**src/rtl/sweep_pkg.sv**
```systemverilog
// Shared types and step arithmetic for the frequency-sweep controller.
package sweep_pkg;

    localparam int PW_DEF = 8;
    localparam int DW_DEF = 16;

    typedef enum logic [1:0] {
        S_IDLE  = 2'd0,
        S_PRIME = 2'd1,
        S_RUN   = 2'd2,
        S_DONE  = 2'd3
    } state_e;

    // Operands are zero-extended PW-bit values (PW <= 32); the 33-bit sum keeps
    // the carry out, so an overshoot past stop clamps back to stop.
    function automatic logic [31:0] next_step(input logic [31:0] step,
                                              input logic [31:0] inc,
                                              input logic [31:0] stop,
                                              input logic        up);
        logic [32:0] sum;
        if (up) begin
            sum = {1'b0, step} + {1'b0, inc};
            return (sum > {1'b0, stop}) ? stop : sum[31:0];
        end
        sum = {1'b0, stop} + {1'b0, inc};
        return ({1'b0, step} < sum) ? stop : step - inc;
    endfunction

endpackage

```
**src/rtl/sweep_ctrl_dwell.sv**
```systemverilog
// Dwell counter: flags the last cycle of each step hold; a zero limit acts as 1.
module dwell_counter #(
    parameter int DW = 16
) (
    input  logic          clk,
    input  logic          rst,
    input  logic          clr,
    input  logic          en,
    input  logic [DW-1:0] limit,
    output logic          tc
);

    logic [DW-1:0] cnt_q, cnt_d;
    logic [DW-1:0] last;

    assign last = (limit == '0) ? '0 : limit - DW'(1);
    assign tc   = en && (cnt_q == last);

    always_comb begin
        cnt_d = cnt_q;
        if (clr)
            cnt_d = '0;
        else if (en)
            cnt_d = tc ? '0 : cnt_q + DW'(1);
    end

    always_ff @(posedge clk) begin
        if (rst)
            cnt_q <= '0;
        else
            cnt_q <= cnt_d;
    end

endmodule

```
**src/rtl/sweep_ctrl.sv**
```systemverilog
// Frequency-sweep controller: ramps the accumulator step from start to stop,
// holding each value for a programmable dwell, in single or continuous mode.
module sweep_ctrl
    import sweep_pkg::*;
#(
    parameter int PW = PW_DEF,
    parameter int DW = DW_DEF
) (
    input  logic          clk,
    input  logic          rst,
    input  logic          cfg_valid,
    output logic          cfg_ready,
    input  logic [PW-1:0] cfg_init_phase,
    input  logic [PW-1:0] cfg_step_start,
    input  logic [PW-1:0] cfg_step_stop,
    input  logic [PW-1:0] cfg_step_inc,
    input  logic [DW-1:0] cfg_dwell,
    input  logic          cfg_cont,
    input  logic          start,
    input  logic          abort,
    output logic          pc_en,
    output logic [PW-1:0] pc_init_phase,
    output logic [PW-1:0] pc_step,
    output logic          busy,
    output logic          done
);

    state_e        state_q, state_d;
    logic [PW-1:0] init_q, start_q, stop_q, inc_q;
    logic [DW-1:0] dwell_q;
    logic          cont_q, up_q;
    logic [PW-1:0] step_q, step_d;
    logic          hs, tc, last_step;

    assign hs        = cfg_valid && (state_q == S_IDLE);
    assign last_step = (step_q == stop_q) || (inc_q == '0);

    dwell_counter #(.DW(DW)) u_dwell (
        .clk   (clk),
        .rst   (rst),
        .clr   (state_q != S_RUN),
        .en    (state_q == S_RUN),
        .limit (dwell_q),
        .tc    (tc)
    );

    always_comb begin
        state_d = state_q;
        step_d  = step_q;
        unique case (state_q)
            S_IDLE: begin
                if (start) begin
                    state_d = S_PRIME;
                    // A same-cycle handshake wins: take the start value straight off the bus.
                    step_d  = hs ? cfg_step_start : start_q;
                end
            end
            S_PRIME: begin
                state_d = S_RUN;
                step_d  = start_q;
            end
            S_RUN: begin
                if (tc) begin
                    if (!last_step)
                        step_d = PW'(next_step(32'(step_q), 32'(inc_q), 32'(stop_q), up_q));
                    else if (cont_q)
                        step_d = start_q;
                    else
                        state_d = S_DONE;
                end
            end
            S_DONE: state_d = S_IDLE;
            default: state_d = S_IDLE;
        endcase
        if (abort) begin
            state_d = S_IDLE;
            step_d  = step_q;
        end
    end

    always_ff @(posedge clk) begin
        if (rst) begin
            state_q <= S_IDLE;
            step_q  <= '0;
            init_q  <= '0;
            start_q <= '0;
            stop_q  <= '0;
            inc_q   <= '0;
            dwell_q <= '0;
            cont_q  <= 1'b0;
            up_q    <= 1'b0;
        end else begin
            state_q <= state_d;
            step_q  <= step_d;
            if (hs) begin
                init_q  <= cfg_init_phase;
                start_q <= cfg_step_start;
                stop_q  <= cfg_step_stop;
                inc_q   <= cfg_step_inc;
                dwell_q <= cfg_dwell;
                cont_q  <= cfg_cont;
                up_q    <= (cfg_step_stop >= cfg_step_start);
            end
        end
    end

    assign cfg_ready     = (state_q == S_IDLE);
    assign pc_en         = (state_q == S_RUN);
    assign busy          = (state_q == S_PRIME) || (state_q == S_RUN);
    assign done          = (state_q == S_DONE);
    assign pc_step       = step_q;
    assign pc_init_phase = init_q;

endmodule

```
**config.mk**
```make
export PLATFORM = ihp-sg13g2
export DESIGN_NAME = sweep_ctrl
export DESIGN_NICKNAME = d
export VERILOG_FILES = /design/src/rtl/sweep_pkg.sv /design/src/rtl/sweep_ctrl_dwell.sv /design/src/rtl/sweep_ctrl.sv
export SDC_FILE = /design/constraint.sdc
export NUM_CORES = 1
export LEC_CHECK = 0
export ABC_CLOCK_PERIOD_IN_PS = 5580
export BUFFER_PORTS_ARGS = -buffer_cell sg13g2_buf_2
export CELL_PAD_IN_SITES_DETAIL_PLACEMENT = 1
export CELL_PAD_IN_SITES_GLOBAL_PLACEMENT = 1
export CORE_MARGIN = 20
export CORE_UTILIZATION = 50
export CTS_CLUSTER_SIZE = 6
export DETAILED_ROUTE_END_ITERATION = 7
export HOLD_SLACK_MARGIN = 0.12
export PLACE_DENSITY_LB_ADDON = 0.25
export SYNTH_ARGS = -nofsm -noshare
export SYNTH_HDL_FRONTEND = slang
export SYNTH_HIERARCHICAL = 1
export SYNTH_SLANG_ARGS = --single-unit
```
**constraint.sdc**
```tcl
create_clock -name clk -period 5.58 [get_ports clk]
set_input_delay 1.116 -clock clk [delete_from_list [all_inputs] [get_ports clk]]
set_output_delay 1.116 -clock clk [all_outputs]
set_load 0.01 [all_outputs]
```
==> summary.md, run 1 <==
| Metric | Value |
|---|---|
| Share of post-route cells with drive strength above 1 | 0.1246 |
| CP Buf/Inv Count | 1 |
| Worst setup SP type | register |
| RSZ-0062 raised after global routing | false |
| Final #Nets | between 1,000 and 1,500 |
| Pwr Density | 130.4 nW/µm² |
| Synthesized area | about 12,000 µm² |
| Max-fanout violation count | 1 |
| DRC violations left | 0 |
| Total grt overflow | 0 |
| Die H | roughly 190 µm |
| CP arrival | ~3 ns |
| Global-route wire length before repair | between 40,000 and 50,000 µm |
| Final instance area | about 13,000 µm² |
| GR Util All Layers | 0.1007 |
| Hold Violations, Final | 0 |
| Worst skew pair latency | around 0.3 ns |
| Metal4 WL | roughly 760 µm |
| Fin crit period | between 2 and 3 ns |
| WL Metal3 | approximately 13,000 µm |
| Post-place setup slack | 2.780 ns |
| Synth Warn # | 4 |
| Number of core rows | 39 |
| Netlist cell types | 39 |
| Pleak | around 520 nW |
| Syn Inst Count | 865 |
| Final WL | ~27,000 µm |
| Fill cells | approximately 1,700 |
| Worst hold slack | between 0.3 and 0.4 ns |
| Die Wd | 192.0 µm |
| CTS tree | done |
| Status | complete, but fails checks |
| CP cell instances | nor4_2 -> nand3_1 -> o21ai_1 -> nand4_1 -> nor4_1 -> nand4_1 -> nor4_1 -> nor2b_1 -> o21ai_1 -> a21oi_1 -> buf_1 -> nand3_1 -> o21ai_1 -> or2_1 -> a21oi_1 |
| Die footprint | roughly 37,000 µm² |
| CTS buffer count | 17 |
| Port Buf Inserts | 73 |
| DR WL/cell | about 26 µm |
| CTS Buffer Depth | 2 |
| Final TNS setup | 0 ns |
| Relative slew margins | 0.7705 |
| Slowest stage delay, CP | roughly 0.36 ns |
| Syn avg cell area | about 13 µm² |
| Sequential cell area fraction in the yosys report | 0.3225 |
| Starting Density | 0.5163 |
| Final setup margin | approximately 2.7 ns |
| Crit end category | register |
| CP max FO | 8 |
| Number of global-route vias before repair | 6,684 |
| Drt first pass iters | 5 |
| P&R area growth vs syn | 14.30% |
| GP Congestion | roughly 0.56 |
| Vias after detailed routing | ~6,300 |
| CTS Sinks | 76 |
| Metal2 WL | approximately 13,000 µm |
| CTS resizes | 0 |
| Initial antenna violation count | 0 |
| Register bit total from synthesis | 76 |
| Antenna Nets Post-Route | 0 |
| Fmax achieved | around 0.35 GHz |
| Top_reg_cell synth | dfrbpq_1 |
| Initial detailed-routing violation count | approximately 380 |
| Max Slew Vio Count | 0 |
| H-tree Lvls | 4 |
| Failing checks | max-fanout violations |
| Max-Cap Viols | 0 |
| Largest net degree at the start of global routing | 17 |
| Vias/cell | between 6 and 7 |
| Antenna Cells | 0 |
| Endpoints failing setup | 0 |
| Hold Buf Count CTS | 0 |
| Post-DP HPWL | approximately 22,000 µm |
| Pin slew with the least headroom to its limit | around 0.58 ns |
| CTS root buf | buf_8 |
| Setup CP Type | reg2reg |
| CTS clock-pin slew for the worst setup and hold paths | about 0.030 ns |
| Area after DPL | between 10,000 and 15,000 µm² |
| Crit-path leading delay family | simple AND/OR/NAND/NOR gates |
| Post-CTS setup buffers | 0 |
| Most used cell, CP | o21ai_1 |
| Clock skew | ~0.005 ns |
| Critical Path RT | roughly 5.8 ns |
| Top Ports | between 70 and 80 |
| Final Cycle Share | 0.5192 |
| CP max-delay cell | nor4_2 |
| Max VDD drop | 2662 µV |
| Hold Path Class | reg2reg |
| Core Region | approximately 22,000 µm² |
| # Taps | 0 |
## cell type report
cell class / instances / area, µm² / area share
timing repair buffer: 130 / 1076 / 0.08153
tie: 76 / 551.6 / 0.04180
multi-input combinational: 687 / 6873 / 0.5208
clock buffer: 17 / 749.3 / 0.05679
sequential: 76 / 3723 / 0.2821
clock inverter: 4 / 21.77 / 0.001650
inverter: 37 / 201.4 / 0.01526
## kinds of logic (layout without fill, tap and decap cells)
group | Yosys count | count (layout) | share of synthesized area
AO/OA/AOI/OAI | 214 | 214 | 0.1912
XOR/XNOR | 62 | 62 | 0.07796
buffers and inverters | 100 | 188 | 0.08094
flip-flops | 76 | 76 | 0.3225
multiplexers | 13 | 13 | 0.02169
other | 2 | 76 | 0.001257
AND/OR/NAND/NOR | 398 | 398 | 0.3044
## power breakdown
group	internal (mW)	switching [mW]
clock network	0.431	0.188
logic	0.124	0.183
registers	0.769	0.0255
## metal layers
| metal | global-route usage | share of wire |
|---|---|---|
| Metal3 | 0.1759 | 0.49 |
| Metal4 | 0 | 0.028 |
| Metal5 | 0 | 0.00037 |
| Metal2 | 0.2329 | 0.48 |
## cell usage after synthesis (3+ instances only)
master	number	area [µm²]
nand2_1	149	1081
a21oi_1	89	807.4
dfrbpq_1	76	3723
nor2_1	59	428.2
o21ai_1	59	535.2
buf_1	42	304.8
xnor2_1	41	595.1
inv_1	37	201.4
nand3_1	25	226.8
nor3_1	25	226.8
nand2b_1	23	208.7
a221oi_1	21	304.8
xor2_1	21	304.8
nand4_1	20	217.7
a22oi_1	18	195.3
and2_1	18	163.3
a21o_1	15	190.5
or2_1	15	136.1
nor2b_1	13	117.9
nor4_1	12	130.6
a21oi_2	11	159.7
and3_1	9	114.3
buf_4	9	130.6
buf_8	8	188.7
mux2_2	8	159.7
nand3b_1	7	88.91
nor4_2	7	152.4
mux2_1	5	90.72
or4_2	4	65.32
and4_1	3	43.55
or2_2	3	32.66
## through the flow
step	utilization	power, mW	cells
floorplan	-	1.024	939
global placement	0.5557	1.091	1006
detailed placement	0.5557	1.098	1006
CTS	0.5901	1.725	1027
global route	0.5901	1.787	1027
finish	0.5901	1.720	1027
## worst min-delay path: cells and delay by family (launching register included)
family             cells  cell delay (ns)
AOI/OAI and AO/OA      1             0.06
DFF                    1             0.17
and+or+nand+nor        1             0.03
## cells in the final DEF, fill, tap and decap left out, types with 2 or more instances in the layout
cell type | synthesis | routed
mux2_2 | 8 | 8
nor2b_1 | 13 | 13
mux2_1 | 5 | 5
and2_1 | 18 | 18
nand3_1 | 25 | 25
tiehi | 2 | 76
nor3_1 | 25 | 25
a21o_1 | 15 | 15
or4_2 | 4 | 4
and3_1 | 9 | 9
nor4_1 | 12 | 12
buf_16 | 2 | 16
inv_1 | 37 | 41
nand3b_1 | 7 | 7
buf_2 | 2 | 73
o21ai_1 | 59 | 59
xnor2_1 | 41 | 41
a21oi_2 | 11 | 11
a22oi_1 | 18 | 18
nand2b_1 | 23 | 23
buf_1 | 42 | 57
or3_2 | 2 | 2
nand4_1 | 20 | 20
or4_1 | 2 | 2
a21oi_1 | 89 | 89
nor2_1 | 59 | 59
nor4_2 | 7 | 7
or2_1 | 15 | 15
a221oi_1 | 21 | 21
nand2_1 | 149 | 149
xor2_1 | 21 | 21
dfrbpq_1 | 76 | 76
and4_1 | 3 | 3
or2_2 | 3 | 3
## registers in the layout (all words and copies together) (netlist names)
name,cells
dwell_q,16
up_q,1
start_q,8
state_q,2
inc_q,8
u_dwell/cnt_q,16
pc_step,8
pc_init_phase,8
cont_q,1
stop_q,8
## worst paths after layout
kind	startpoint	endpoint	slack [ns]	depth (start not counted)
setup / recovery	dwell_q[3]	pc_step[7]	2.68	15
hold / removal	pc_init_phase[7]	pc_init_phase[7]	0.30	2
setup reg to reg	dwell_q[3]	pc_step[7]	2.68	15
hold reg to reg	pc_init_phase[7]	pc_init_phase[7]	0.30	2
No activity file was read; power rests on OpenSTA's default activity.
==> run 2: changes to the inputs <==
--- a/config.mk
+++ b/config.mk
@@ -5,12 +5,12 @@
 export SDC_FILE = /design/constraint.sdc
 export NUM_CORES = 1
 export LEC_CHECK = 0
-export ABC_CLOCK_PERIOD_IN_PS = 5580
+export ABC_CLOCK_PERIOD_IN_PS = 2600
 export BUFFER_PORTS_ARGS = -buffer_cell sg13g2_buf_2
 export CELL_PAD_IN_SITES_DETAIL_PLACEMENT = 1
 export CELL_PAD_IN_SITES_GLOBAL_PLACEMENT = 1
 export CORE_MARGIN = 20
-export CORE_UTILIZATION = 50
+export CORE_UTILIZATION = 42
 export CTS_CLUSTER_SIZE = 6
 export DETAILED_ROUTE_END_ITERATION = 7
 export HOLD_SLACK_MARGIN = 0.12
==> constraint.sdc (replaced) <==
create_clock -name clk -period 2.6 [get_ports clk]
set_input_delay 0.52 -clock clk [delete_from_list [all_inputs] [get_ports clk]]
set_output_delay 0.52 -clock clk [all_outputs]
set_load 0.01 [all_outputs]
==> summary.md, run 2 (same netlist as run 1, synthesis figures left out) <==
| Metric | Value |
|---|---|
| Status | complete, but fails checks (unchanged) |
| Failing checks | max-fanout violations (unchanged) |
| Number of global-route vias before repair | 6,818 (was 6,684) |
| WHS Path Cells | 2 (unchanged) |
| Final setup margin | 0.1533 ns (was 2.683 ns) |
| Worst skew pair latency | 0.30 ns (about the same) |
| Final Cycle Share | 0.9410 (was 0.5192) |
| CP max FO | 7 (was 8) |
| Initial detailed-routing violation count | 315 (was 383) |
| Largest net degree at the start of global routing | 17 (unchanged) |
| Drt first pass iters | 4 (was 5) |
| Final #Nets | 1,115 (was 1,079) |
| Final instance area | 13,520 µm² (was 13,200 µm²) |
| WP depth | 16 (was 15) |
| Slowest stage delay, CP | 0.24 ns (was 0.36 ns) |
| R2R cell count | 16 (was 15) |
| Core Region | 26,920 µm² (was 22,360 µm²) |
| Number of core rows | 43 (was 39) |
| CP arrival | 2.62 ns (was 3.07 ns) |
| Port Buf Inserts | 73 (unchanged) |
| Vias after detailed routing | 6,453 (was 6,347) |
| Pwr Density | 275.9 nW/µm² (was 130.4 nW/µm²) |
| Crit-path leading delay family | simple AND/OR/NAND/NOR gates (unchanged) |
| P&R area growth vs syn | 17.10% (was 14.30%) |
| Worst setup SP type | register (unchanged) |
| Final WL | 27,630 µm (was 27,160 µm) |
| CTS clock-pin slew for the worst setup and hold paths | 0.03 ns (about the same) |
| Dpl cells | 1,026 (was 1,006) |
| CTS Sinks | 76 (unchanged) |
| Register Area | 3723 µm² (unchanged) |
| Max-Cap Viols | 0 (unchanged) |
| Area after DPL | 12,580 µm² (was 12,430 µm²) |
| Largest registers | dwell_q: 16 flops, u_dwell/cnt_q: 16 flops (unchanged) |
| Top Ports | 74 (unchanged) |
| DRC violations left | 0 (unchanged) |
| Fmax achieved | 0.4087 GHz (was 0.3452 GHz) |
| CTS buffer count | 17 (unchanged) |
| Starting Density | 0.4289 (was 0.5163) |
| Pleak | 785.2 nW (was 522.0 nW) |
| Final cell count without fillers | 1,063 (was 1,027) |
| Hold Path Class | reg2reg (unchanged) |
| WL Metal3 | 13,670 µm (was 13,310 µm) |
| Fin crit period | 2.447 ns (was 2.897 ns) |
| Most used cell, CP | a21oi_1 (was o21ai_1) |
| Vias/cell | 6.071 (was 6.180) |
| CTS tree | done (unchanged) |
| Total grt overflow | 0 (unchanged) |
| CP max-delay cell | dfrbpq_1 (was nor4_2) |
| Max Slew Vio Count | 0 (unchanged) |
| Die Wd | 205.8 µm (was 192.0 µm) |
| Fill cells | 2,029 (was 1,650) |
| Hold Violations, Final | 0 (unchanged) |
| GP Congestion | 0.5537 (was 0.5564) |
| Post-place setup slack | 0.02194 ns (was 2.780 ns) |
| H-tree Lvls | 4 (unchanged) |
| Metal2 WL | 13,500 µm (was 13,080 µm) |
| # Taps | 0 (unchanged) |
| Endpoints failing setup | 0 (unchanged) |
| Post-DP HPWL | 22,040 µm (was 21,520 µm) |
| Commonest non-fill, non-tap cells in the layout | nand2_1, a21oi_1, buf_1 (was nand2_1, a21oi_1, dfrbpq_1, tiehi, buf_2) |
| Setup CP Type | reg2reg (unchanged) |
| CP Buf/Inv Count | 4 (was 1) |
| Hold Buf Count CTS | 0 (unchanged) |
| DR WL/cell | 25.99 µm (was 26.44 µm) |
| Antenna Cells | 0 (unchanged) |
| CTS Buffer Depth | 2 (unchanged) |
| Power Total | 3.731 mW (was 1.720 mW) |
| CP cell instances | nor4_2 -> buf_1 -> buf_1 -> nand4_1 -> xnor2_1 -> a221oi_1 -> a21oi_1 -> nor4_2 -> nor2b_1 -> o21ai_1 -> a21oi_1 -> buf_2 -> buf_2 -> nand2_1 -> a21oi_1 -> a21oi_1 (was nor4_2 -> nand3_1 -> o21ai_1 -> nand4_1 -> nor4_1 -> nand4_1 -> nor4_1 -> nor2b_1 -> o21ai_1 -> a21oi_1 -> buf_1 -> nand3_1 -> o21ai_1 -> or2_1 -> a21oi_1) |
| GR Util All Layers | 0.08852 (was 0.1007) |
| Die footprint | 42,350 µm² (was 36,850 µm²) |
| Die H | 205.8 µm (was 192.0 µm) |
| Max-fanout violation count | 1 (unchanged) |
| Initial antenna violation count | 0 (unchanged) |
| Relative slew margins | 0.7418 (was 0.7705) |
| Commonest non-fill, non-tap cell in the layout | nand2_1 (unchanged) |
| Pin slew with the least headroom to its limit | 0.6475 ns (was 0.5755 ns) |
| Clock skew | 0.004332 ns (was 0.005049 ns) |
| Footprint of the multi-input gates | 6918 µm² (was 6873 µm²) |
| Max VDD drop | 4467 µV (was 2662 µV) |
| Antenna Nets Post-Route | 0 (unchanged) |
| Metal4 WL | 454 µm (was 762 µm) |
| Global-route wire length before repair | 43,600 µm (was 42,980 µm) |
| Top Metal Used | Metal4 (was Metal5) |
| Share of post-route cells with drive strength above 1 | 0.1345 (was 0.1246) |
| Critical Path RT | 2.78 ns (was 5.76 ns) |
| Crit end category | register (unchanged) |
| CTS root buf | buf_8 (unchanged) |
## run 2: layer usage
metal	global-route usage	vias to the layer above
Metal5	0	-
Metal4	0.0006362	0
Metal3	0.1572	102
Metal2	0.2005	2982
Metal1	-	3369
## run 2: tightest hold or removal path: stages (launching register included)
cell	delay, ns
dfrbpq_1	0.18
nand2_1	0.04
a21oi_1	0.05
## run 2: layout make-up
type / instances / area share
Tie cell: 76 / 0.04080
Sequential cell: 76 / 0.2754
Multi-Input combinational cell: 687 / 0.5117
Clock inverter: 4 / 0.001611
Inverter: 37 / 0.01490
Timing Repair Buffer: 166 / 0.1001
Clock buffer: 17 / 0.05543
## run 2: through the flow
stage	util	setup TNS, ns	hold slack [ns]
after floorplan	-	0	0.2884
after global placement	0.4672	0	0.2886
after detailed placement	0.4672	0	0.2932
after CTS	0.4964	0	0.3015
after global routing	0.5023	-0.07210	0.3181
final	0.5023	0	0.2994
## run 2: what timing repair did
action / 4_1_cts / 5_1_grt
pin swaps: 1 / 12
setup endpoints to repair: 3 / 8
setup buffers: 2 / 14
gates resized for setup: 0 / 9
## run 2: final timing paths
check	slack [ns]	endpoint	from
worst max-delay path	0.15	pc_step[7]	dwell_q[1]
worst min-delay path	0.30	pc_init_phase[3]	pc_init_phase[3]
worst max register to register	0.15	pc_step[7]	dwell_q[1]
worst min register to register	0.30	pc_init_phase[3]	pc_init_phase[3]
## run 2: power breakdown
group	switching, mW	internal, mW
registers	0.0518	1.65
clock network	0.406	0.925
logic	0.408	0.289
